### src/rtl/hazard_interlock_if.sv
`default_nettype none
// +-------------------------------------------------------------------------+
// | hazard_interlock_if : decode-stage hazard/interlock signal bundle       |
// | Rev 1.0                                                                 |
// +-------------------------------------------------------------------------+
interface hazard_interlock_if #(
  parameter int CNT_W = 16
) ();
  logic [4:0]       id_rs;
  logic [4:0]       id_rt;
  logic             id_use_rs;
  logic             id_use_rt;
  logic             id_md;
  logic             ex_load;
  logic [4:0]       ex_wr_rn;
  logic             md_start;
  logic             md_is_div;
  logic             ext_pause;
  logic             cnt_clr;
  logic             pause;
  logic             ex_bubble;
  logic             md_busy;
  logic             md_done;
  logic [CNT_W-1:0] stall_cnt;

  modport slave (
    input  id_rs, id_rt, id_use_rs, id_use_rt, id_md, ex_load, ex_wr_rn,
           md_start, md_is_div, ext_pause, cnt_clr,
    output pause, ex_bubble, md_busy, md_done, stall_cnt
  );

  modport master (
    output id_rs, id_rt, id_use_rs, id_use_rt, id_md, ex_load, ex_wr_rn,
           md_start, md_is_div, ext_pause, cnt_clr,
    input  pause, ex_bubble, md_busy, md_done, stall_cnt
  );
endinterface
`default_nettype wire

### src/rtl/hazard_interlock.sv
`default_nettype none
// +-------------------------------------------------------------------------+
// | hazard_interlock : load-use / mul-div interlock with stall counter      |
// | Rev 1.0                                                                 |
// +-------------------------------------------------------------------------+
module hazard_interlock #(
  parameter int MUL_CYCLES = 4,
  parameter int DIV_CYCLES = 33,
  parameter int CNT_W      = 16
) (
  input  logic                clk,
  input  logic                rst,
  hazard_interlock_if.slave   bus
);

  localparam int MAX_CYCLES = (MUL_CYCLES > DIV_CYCLES) ? MUL_CYCLES : DIV_CYCLES;
  // A latency of 1 would give a zero-width counter; keep at least one bit.
  localparam int CW = (MAX_CYCLES > 1) ? $clog2(MAX_CYCLES) : 1;
  localparam logic [CW-1:0] MUL_LOAD = CW'(MUL_CYCLES - 1);
  localparam logic [CW-1:0] DIV_LOAD = CW'(DIV_CYCLES - 1);

  typedef enum logic [0:0] {
    IDLE = 1'b0,
    RUN  = 1'b1
  } state_t;

  state_t           state_q, state_d;
  logic [CW-1:0]    cnt_q, cnt_d;
  logic [CNT_W-1:0] stall_cnt_q, stall_cnt_d;
  logic             lu;
  logic             mdh;
  logic             pause;

  always_ff @(posedge clk or negedge rst) begin
    if (!rst) begin
      state_q     <= IDLE;
      cnt_q       <= '0;
      stall_cnt_q <= '0;
    end else begin
      state_q     <= state_d;
      cnt_q       <= cnt_d;
      stall_cnt_q <= stall_cnt_d;
    end
  end

  always_comb begin
    lu = bus.ex_load && (bus.ex_wr_rn != 5'd0) &&
         ((bus.id_use_rs && (bus.id_rs == bus.ex_wr_rn)) ||
          (bus.id_use_rt && (bus.id_rt == bus.ex_wr_rn)));
    mdh   = bus.id_md && (state_q == RUN);
    pause = lu || mdh || bus.ext_pause;
  end

  // The MD unit runs independently of ext_pause; md_start while RUN is ignored.
  always_comb begin
    state_d = state_q;
    cnt_d   = cnt_q;
    case (state_q)
      IDLE: begin
        if (bus.md_start) begin
          state_d = RUN;
          cnt_d   = bus.md_is_div ? DIV_LOAD : MUL_LOAD;
        end
      end
      RUN: begin
        if (cnt_q == '0) begin
          state_d = IDLE;
        end else begin
          cnt_d = cnt_q - CW'(1);
        end
      end
      default: begin
        state_d = IDLE;
        cnt_d   = '0;
      end
    endcase
  end

  always_comb begin
    stall_cnt_d = stall_cnt_q;
    if (bus.cnt_clr) begin
      stall_cnt_d = '0;
    end else if (pause && (stall_cnt_q != '1)) begin
      stall_cnt_d = stall_cnt_q + CNT_W'(1);
    end
  end

  assign bus.pause     = pause;
  assign bus.ex_bubble = (lu || mdh) && !bus.ext_pause;
  assign bus.md_busy   = (state_q == RUN);
  assign bus.md_done   = (state_q == RUN) && (cnt_q == '0);
  assign bus.stall_cnt = stall_cnt_q;

endmodule
`default_nettype wire

### src/flat_wrapper.sv
// flat-port wrapper written by rule: the top's interface ports become plain ports
module hazard_interlock_flat 
#(
  parameter int MUL_CYCLES = 4,
  parameter int DIV_CYCLES = 33,
  parameter int CNT_W      = 16
)
  (clk, rst, bus_id_rs, bus_id_rt, bus_id_use_rs, bus_id_use_rt, bus_id_md, bus_ex_load, bus_ex_wr_rn, bus_md_start, bus_md_is_div, bus_ext_pause, bus_cnt_clr, bus_pause, bus_ex_bubble, bus_md_busy, bus_md_done, bus_stall_cnt);
  hazard_interlock_if #(.CNT_W(CNT_W)) bus_i ();
  input  logic clk;
  input  logic rst;
  input wire logic [$bits(bus_i.id_rs)-1:0] bus_id_rs;
  input wire logic [$bits(bus_i.id_rt)-1:0] bus_id_rt;
  input wire logic [$bits(bus_i.id_use_rs)-1:0] bus_id_use_rs;
  input wire logic [$bits(bus_i.id_use_rt)-1:0] bus_id_use_rt;
  input wire logic [$bits(bus_i.id_md)-1:0] bus_id_md;
  input wire logic [$bits(bus_i.ex_load)-1:0] bus_ex_load;
  input wire logic [$bits(bus_i.ex_wr_rn)-1:0] bus_ex_wr_rn;
  input wire logic [$bits(bus_i.md_start)-1:0] bus_md_start;
  input wire logic [$bits(bus_i.md_is_div)-1:0] bus_md_is_div;
  input wire logic [$bits(bus_i.ext_pause)-1:0] bus_ext_pause;
  input wire logic [$bits(bus_i.cnt_clr)-1:0] bus_cnt_clr;
  output wire logic [$bits(bus_i.pause)-1:0] bus_pause;
  output wire logic [$bits(bus_i.ex_bubble)-1:0] bus_ex_bubble;
  output wire logic [$bits(bus_i.md_busy)-1:0] bus_md_busy;
  output wire logic [$bits(bus_i.md_done)-1:0] bus_md_done;
  output wire logic [$bits(bus_i.stall_cnt)-1:0] bus_stall_cnt;
  assign bus_i.id_rs = bus_id_rs;
  assign bus_i.id_rt = bus_id_rt;
  assign bus_i.id_use_rs = bus_id_use_rs;
  assign bus_i.id_use_rt = bus_id_use_rt;
  assign bus_i.id_md = bus_id_md;
  assign bus_i.ex_load = bus_ex_load;
  assign bus_i.ex_wr_rn = bus_ex_wr_rn;
  assign bus_i.md_start = bus_md_start;
  assign bus_i.md_is_div = bus_md_is_div;
  assign bus_i.ext_pause = bus_ext_pause;
  assign bus_i.cnt_clr = bus_cnt_clr;
  assign bus_pause = bus_i.pause;
  assign bus_ex_bubble = bus_i.ex_bubble;
  assign bus_md_busy = bus_i.md_busy;
  assign bus_md_done = bus_i.md_done;
  assign bus_stall_cnt = bus_i.stall_cnt;
  hazard_interlock #(.MUL_CYCLES(MUL_CYCLES), .DIV_CYCLES(DIV_CYCLES), .CNT_W(CNT_W)) u_core (.clk(clk), .rst(rst), .bus(bus_i));
endmodule
### config.mk
export PLATFORM = asap7
export DESIGN_NAME = hazard_interlock_flat
export DESIGN_NICKNAME = d
export VERILOG_FILES = /design/src/rtl/hazard_interlock_if.sv /design/src/rtl/hazard_interlock.sv /design/src/flat_wrapper.sv
export SDC_FILE = /design/constraint.sdc
export NUM_CORES = 1
export LEC_CHECK = 0
export BUFFER_PORTS_ARGS = -buffer_cell BUFx2_ASAP7_75t_R
export CORE_UTILIZATION = 55
export CORNER = TC
export CTS_BUF_LIST = BUFx4_ASAP7_75t_R
export CTS_CLUSTER_SIZE = 28
export DETAILED_ROUTE_END_ITERATION = 7
export GPL_ROUTABILITY_DRIVEN = 1
export PLACE_DENSITY = 0.92
export SYNTH_ARGS = -nofsm -noshare
export SYNTH_HDL_FRONTEND = slang
export SYNTH_SLANG_ARGS = --single-unit
### constraint.sdc
# times in ps, capacitances in fF
create_clock -name clk -period 400 [get_ports clk]
set_clock_uncertainty 20 [all_clocks]
set_input_delay 80 -clock clk [delete_from_list [all_inputs] [get_ports clk]]
set_output_delay 80 -clock clk [all_outputs]
set_load 2 [all_outputs]
==> flow_summary.ini, run 1 <==
[clocking]
cts_inserted_buffers = 3
cts.sinks = 23
cts_tree = done
cts_hold_buffers = 0
cts_setup_buffers = 0
cts_resized = 0
h-tree-depth = 1
clock_path_buffers = 2
ctsRootBufferMaster = BUFx4
insertion_delay_ps = 54
clk_pin_slew_ps = 24

[placement]
io_buffers = 44
hpwl_um = 331.9
routabilityCongestion = 0.5527

[synthesis]
synthAdderAreaFrac_pct = 0
syn_area_per_cell_um2 = 0.1414
synth_xor_area_share_pct = 7.912
yosys.area_share.simple_pct = 19.71
synth_compound_area_share_pct = 24.84
ys_ff_latch = 23
ys.flop_type = DFFASRHQNx1
ys_seq_area_share_pct = 38.78
yosys.cell_types.count = 34
synth_comb_area_leader = compound AO/OA/AOI/OAI gates
ys_warn_count = 1
syn_inst = 159
synth.cell_area_um2 = 22.48
async_flop_share_pct = 100.0

[floorplanning]
die_h_um = 8.393
fp.dieArea_um2 = 70.44
core_area_um2 = 39.23
initial_utilization_pct = 57.30
rows = 23
io_pins = 45
die_width_um = 8.393

[routing]
drt.antenna.violating_nets = 0
drt_iter0_markers = 32
wirelength_um = 399
dr.pass1.iters = 3
drc = 0
vias = 1629
viasPerCell = 5.989
drt-wirelength-per-cell_um = 1.467

[power_and_ir_drop]
power.leakage_nw = 20.25
vdd_drop_max_mv = 2.674
power.density_nw_per_um2 = 7491
finalPower_uw = 208.6

[setup_path]
crit_family = simple AND/OR/NAND/NOR gates
critical_path_required_ps = 300
criticalPathCategory = input port to primary output
worstPathArrival_ps = 280
critPathLaunchType = input port
cp_common_cell = BUFx2
cp_slowest_cell = OA211x2
end_kind = primary output
max_stage_delay_ps = 35
critPathBufInv = 2
worstPathMaxFanout = 5
path_cells = BUFx2, XNOR2x2, AND4x1, AND3x1, OA211x2, AO21x1, AND2x2, BUFx2

[timing]
rsz0062_at_grt = false
timing.slew.headroom_pct = 68.96
tightestPinTransition_ps = 99.33
hold_slack_ps = 16.24
drv_slew = 0
max_clock_freq_mhz = 2629
fin_crit_ps = 380.3
finalSetupTns_ps = 0
layout_worst_path_cycle_share_pct = 95.08
hold_viol = 0
setup_viol = 0

[global_routing]
grt_usage_pct = 7.336
grt_max_degree = 24
grt_pass1_vias = 1510
overflow = 0
grt_pass1_wl_um = 650

[finish]
area_growth_pct = 23.87
final_cell_mix = 44 x BUFx2, 25 x INVx1, 23 x DFFASRHQNx1, 23 x TIEHIx1, 13 x AO21x1
fillers = 203
final_nets = 252
drive_gt1_share_pct = 41.59
mostFrequentLayoutCell = BUFx2
multi_input_area_um2 = 11.80
final_core_util_pct = 70.98
seqCellArea_um2 = 8.719
antenna_cells = 0

[flow_run]
maxCapViolations = 0

[min_path]
worstHoldPathType = input port to asynchronous set/reset pin

[run_status]
status = finished clean
-- per-layer routing --
metal,vias up,GRT usage [%],wire length [um]
M1,655,-,-
M2,864,14.82,144
M3,93,14.49,189
M4,17,3.661,49
M5,0,3.214,16
M6,0,0,0
M7,-,0,0
-- area by class of cell --
| class | count | area share, % |
|---|---|---|
| Clock buffer | 3 | 1.099 |
| Tie cell | 23 | 3.613 |
| Tap cell | 46 | 4.817 |
| Timing Repair Buffer | 47 | 12.46 |
| Sequential cell | 23 | 31.31 |
| Inverter | 26 | 4.136 |
| Clock inverter | 1 | 0.2094 |
| Multi-Input combinational cell | 103 | 42.36 |
-- where the power goes --
| part | internal [mW] | leakage (nW) | switching, mW |
|---|---|---|---|
| clock network | 0.0143 | 0.409 | 0.0205 |
| registers | 0.0645 | 3.52 | 0.0142 |
| logic | 0.0495 | 16.3 | 0.0456 |
-- per-stage QoR --
step / std cells / area (um^2) / worst slack [ps]
2_1_floorplan: 181 / 23.44 / 59.06
6_report: 272 / 27.85 / 19.67
3_5_place_dp: 268 / 27.48 / 19.44
3_3_place_gp: 268 / 27.48 / 21.72
4_1_cts: 272 / 27.85 / 19.44
5_1_grt: 272 / 27.85 / 14.15
-- sequential cells by signal (all words and copies together) (netlist names) --
name	count
u_core.bus.md_busy	1
u_core.bus.stall_cnt	16
u_core.cnt_q	6
-- cells by family (layout without fill, tap and decap cells) --
family | count (synthesis) | after routing
flops | 23 | 23
buf+inv | 32 | 77
xor+xnor | 11 | 11
compound gates | 48 | 48
other cells | 1 | 23
simple gates | 44 | 44
-- cells in the mapped netlist (2+ instances only) --
library cell	number	share of area [%]
INVx1	25	4.9
DFFASRHQNx1	23	39
AO21x1	13	5.1
XNOR2x2	10	7.1
AND3x1	9	3.5
OA21x2	9	4.1
NOR2x1	8	3.1
OA211x2	8	4.2
OAI21x1	7	3.6
AND2x2	4	1.6
AOI211x1	4	3.1
OR3x1	4	1.6
OR4x1	4	1.8
AOI21x1	3	1.6
NAND2x1	3	1.2
OR4x2	3	1.6
AND4x1	2	0.91
AO31x2	2	2.1
BUFx2	2	0.65
OR2x2	2	0.78
-- worst paths after layout --
check | start | endpoint | slack, ps | cells after the start
min in group clk | bus_cnt_clr | u_core.bus.stall_cnt[15] | 28 | 2
min | rst | u_core.cnt_q[5] | 16 | 1
min reg2reg | u_core.bus.stall_cnt[15] | u_core.bus.stall_cnt[15] | 45 | 1
max in group asynchronous | rst | u_core.bus.stall_cnt[1] | 320 | 1
max | bus_ex_wr_rn[1] | bus_ex_bubble | 20 | 8
max reg2reg | u_core.bus.stall_cnt[4] | u_core.bus.stall_cnt[0] | 42 | 7
-- worst reg2reg max path, stage by stage (launching register included) --
cell,delay (ps)
DFFASRHQNx1,79
OR4x2,63
NOR3x2,23
NAND2x2,15
OR4x1,46
OA21x2,39
XNOR2x2,38
AND2x2,19
Note: power is estimated with default switching activity, not from simulation.
==> run 2: changes to the inputs <==
CORE_MARGIN = 2   (was not set)
MAX_ROUTING_LAYER = M5   (was not set)
clock period = 430 ps   (was 400 ps; I/O delays follow)
==> run 2 against run 1 <==
Compared with the run above: final cell count decreased by 0.37%; design area is 0.16% lower; critical endpoint unchanged; sequential cell count is the same; sequential share of layout area is essentially flat; routed wire length up 14%; die area is 53% higher; worst setup slack better by 17 ps; via count increased by 2.9%; highest routed layer unchanged; count of clock-buffer cells in the layout grew 1; core utilization fell by 0.11 points.
==> flow_summary.ini, run 2 (synthesis results as in run 1) <==
[floorplanning]
rows = 23
initial_utilization_pct = 57.30
die_width_um = 10.39
core_area_um2 = 39.23
io_pins = 45
die_h_um = 10.39
fp.dieArea_um2 = 108.0

[power_and_ir_drop]
pwr-share-clk_pct = 18.0
swShare_pct = 37.59
switchingPower_uw = 73.68
p_int_uw = 122.3
power.leakage_nw = 20.19
power.density_nw_per_um2 = 7049
vdd_drop_max_mv = 2.157
finalPower_uw = 196.0
p_seq_share_pct = 37.4
pwr-share-comb_pct = 44.6

[finish]
multi_input_area_um2 = 11.80
final_nets = 251
finalInstanceArea_um2 = 27.80
drive_gt1_share_pct = 41.33
mostFrequentLayoutCell = BUFx2
fillers = 216
antenna_cells = 0
final_cell_mix = 44 x BUFx2, 25 x INVx1, 23 x DFFASRHQNx1, 23 x TIEHIx1, 13 x AO21x1
area_growth_pct = 23.67
seqCellArea_um2 = 8.719
largest_reg_flops = 16

[clocking]
cts.sinks = 23
cts_resized = 0
clock_path_buffers = 2
ctsRootBufferMaster = BUFx4
cts_hold_buffers = 0
insertion_delay_ps = 53
cts_inserted_buffers = 3
cts_tree = done
h-tree-depth = 1
cts_setup_buffers = 0
clk_pin_slew_ps = 24

[timing]
hold_viol = 0
timing.slew.headroom_pct = 68.40
rsz0062_at_grt = false
drv_slew = 0
setup_viol = 0
layout_worst_path_cycle_share_pct = 91.45
tightestPinTransition_ps = 101.1
max_clock_freq_mhz = 2543
finalSetupTns_ps = 0
fin_crit_ps = 393.2

[placement]
routabilityCongestion = 0.6584
hpwl_um = 384.7
io_buffers = 44
dpl_cell_area_um2 = 27.40

[setup_path]
critPathLaunchType = input port
cp_slowest_cell = OA211x2
worstPathArrival_ps = 287
end_kind = primary output
path_cells = BUFx2, XNOR2x1, OA211x2, AND4x2, OA211x2, AO21x1, AND2x2, BUFx2
criticalPathCategory = input port to primary output
r2r_slack_ps = 73
rr_worst_depth = 7
worstPathMaxFanout = 5
critical_path_required_ps = 324
max_stage_delay_ps = 39

[min_path]
worstHoldPathType = input port to asynchronous set/reset pin

[routing]
vias = 1677
drt-wirelength-per-cell_um = 1.675
viasPerCell = 6.188
drt.antenna.violating_nets = 0
dr.pass1.iters = 4
wirelength_um = 454
drt_iter0_markers = 41
drc = 0

[global_routing]
grt_pass1_vias = 1603
overflow = 0
grt_usage_pct = 6.575
grt_pass1_wl_um = 728
grt_max_degree = 24

[flow_run]
maxCapViolations = 0

[run_status]
status = finished clean
run 2: changes by cell type in the layout (fill, tap and decap cells not counted), sizes merged:
| cell | change |
|---|---|
| INV | -1 |
run 2: worst paths after layout:
| check | start | end |
|---|---|---|
| min in group clk | bus_cnt_clr | u_core.bus.stall_cnt[15] |
| max | bus_ex_wr_rn[2] | bus_ex_bubble |
| max in group asynchronous | rst | u_core.cnt_q[1] |
| min | rst | u_core.bus.stall_cnt[10] |
| min reg2reg | u_core.bus.stall_cnt[15] | u_core.bus.stall_cnt[15] |
| max reg2reg | u_core.bus.stall_cnt[4] | u_core.bus.stall_cnt[0] |
run 2: stage by stage:
| stage | hold WS, ps | util, % | worst slack [ps] | instances |
|---|---|---|---|---|
| after floorplan | 39.14 | - | 84.92 | 181 |
| after global placement | 43.00 | 69.83 | 39.17 | 267 |
| after detailed placement | 45.91 | 69.83 | 35.97 | 267 |
| after CTS | 25.77 | 70.87 | 36.10 | 271 |
| after global routing | 23.28 | 70.87 | 31.53 | 271 |
| final | 20.90 | 70.87 | 36.78 | 271 |
run 2: final cells by class:
class	count	share of cell area, %
inverter	26	4.143
clock buffer	4	1.468
timing repair buffer	46	12.17
multi-input combinational	103	42.42
sequential	23	31.36
tie	23	3.618
tap	46	4.824
run 2: metal layers:
metal,track usage [%],wire length (um),vias up
M1,-,-,652
M2,10.03,148,889
M3,9.473,212,118
M4,3.632,76,18
M5,1.698,17,0
M6,-,0,0
M7,-,0,-
run 2: critical path: cells and delay by family:
family,cells,cell delay [ps]
compound gates,3,101
buf+inv,2,42
simple gates,2,37
xor+xnor,1,21
run 2: power groups by stage:
stage          Clock [mW]  Combinational [mW]  Sequential (mW)
5_1_grt            0.0371              0.0925           0.0742
4_1_cts            0.0355              0.0880           0.0733
6_report           0.0353              0.0875           0.0732
3_5_place_dp            0              0.0877           0.0747
2_1_floorplan           0              0.0764           0.0729
3_3_place_gp            0              0.0869           0.0743
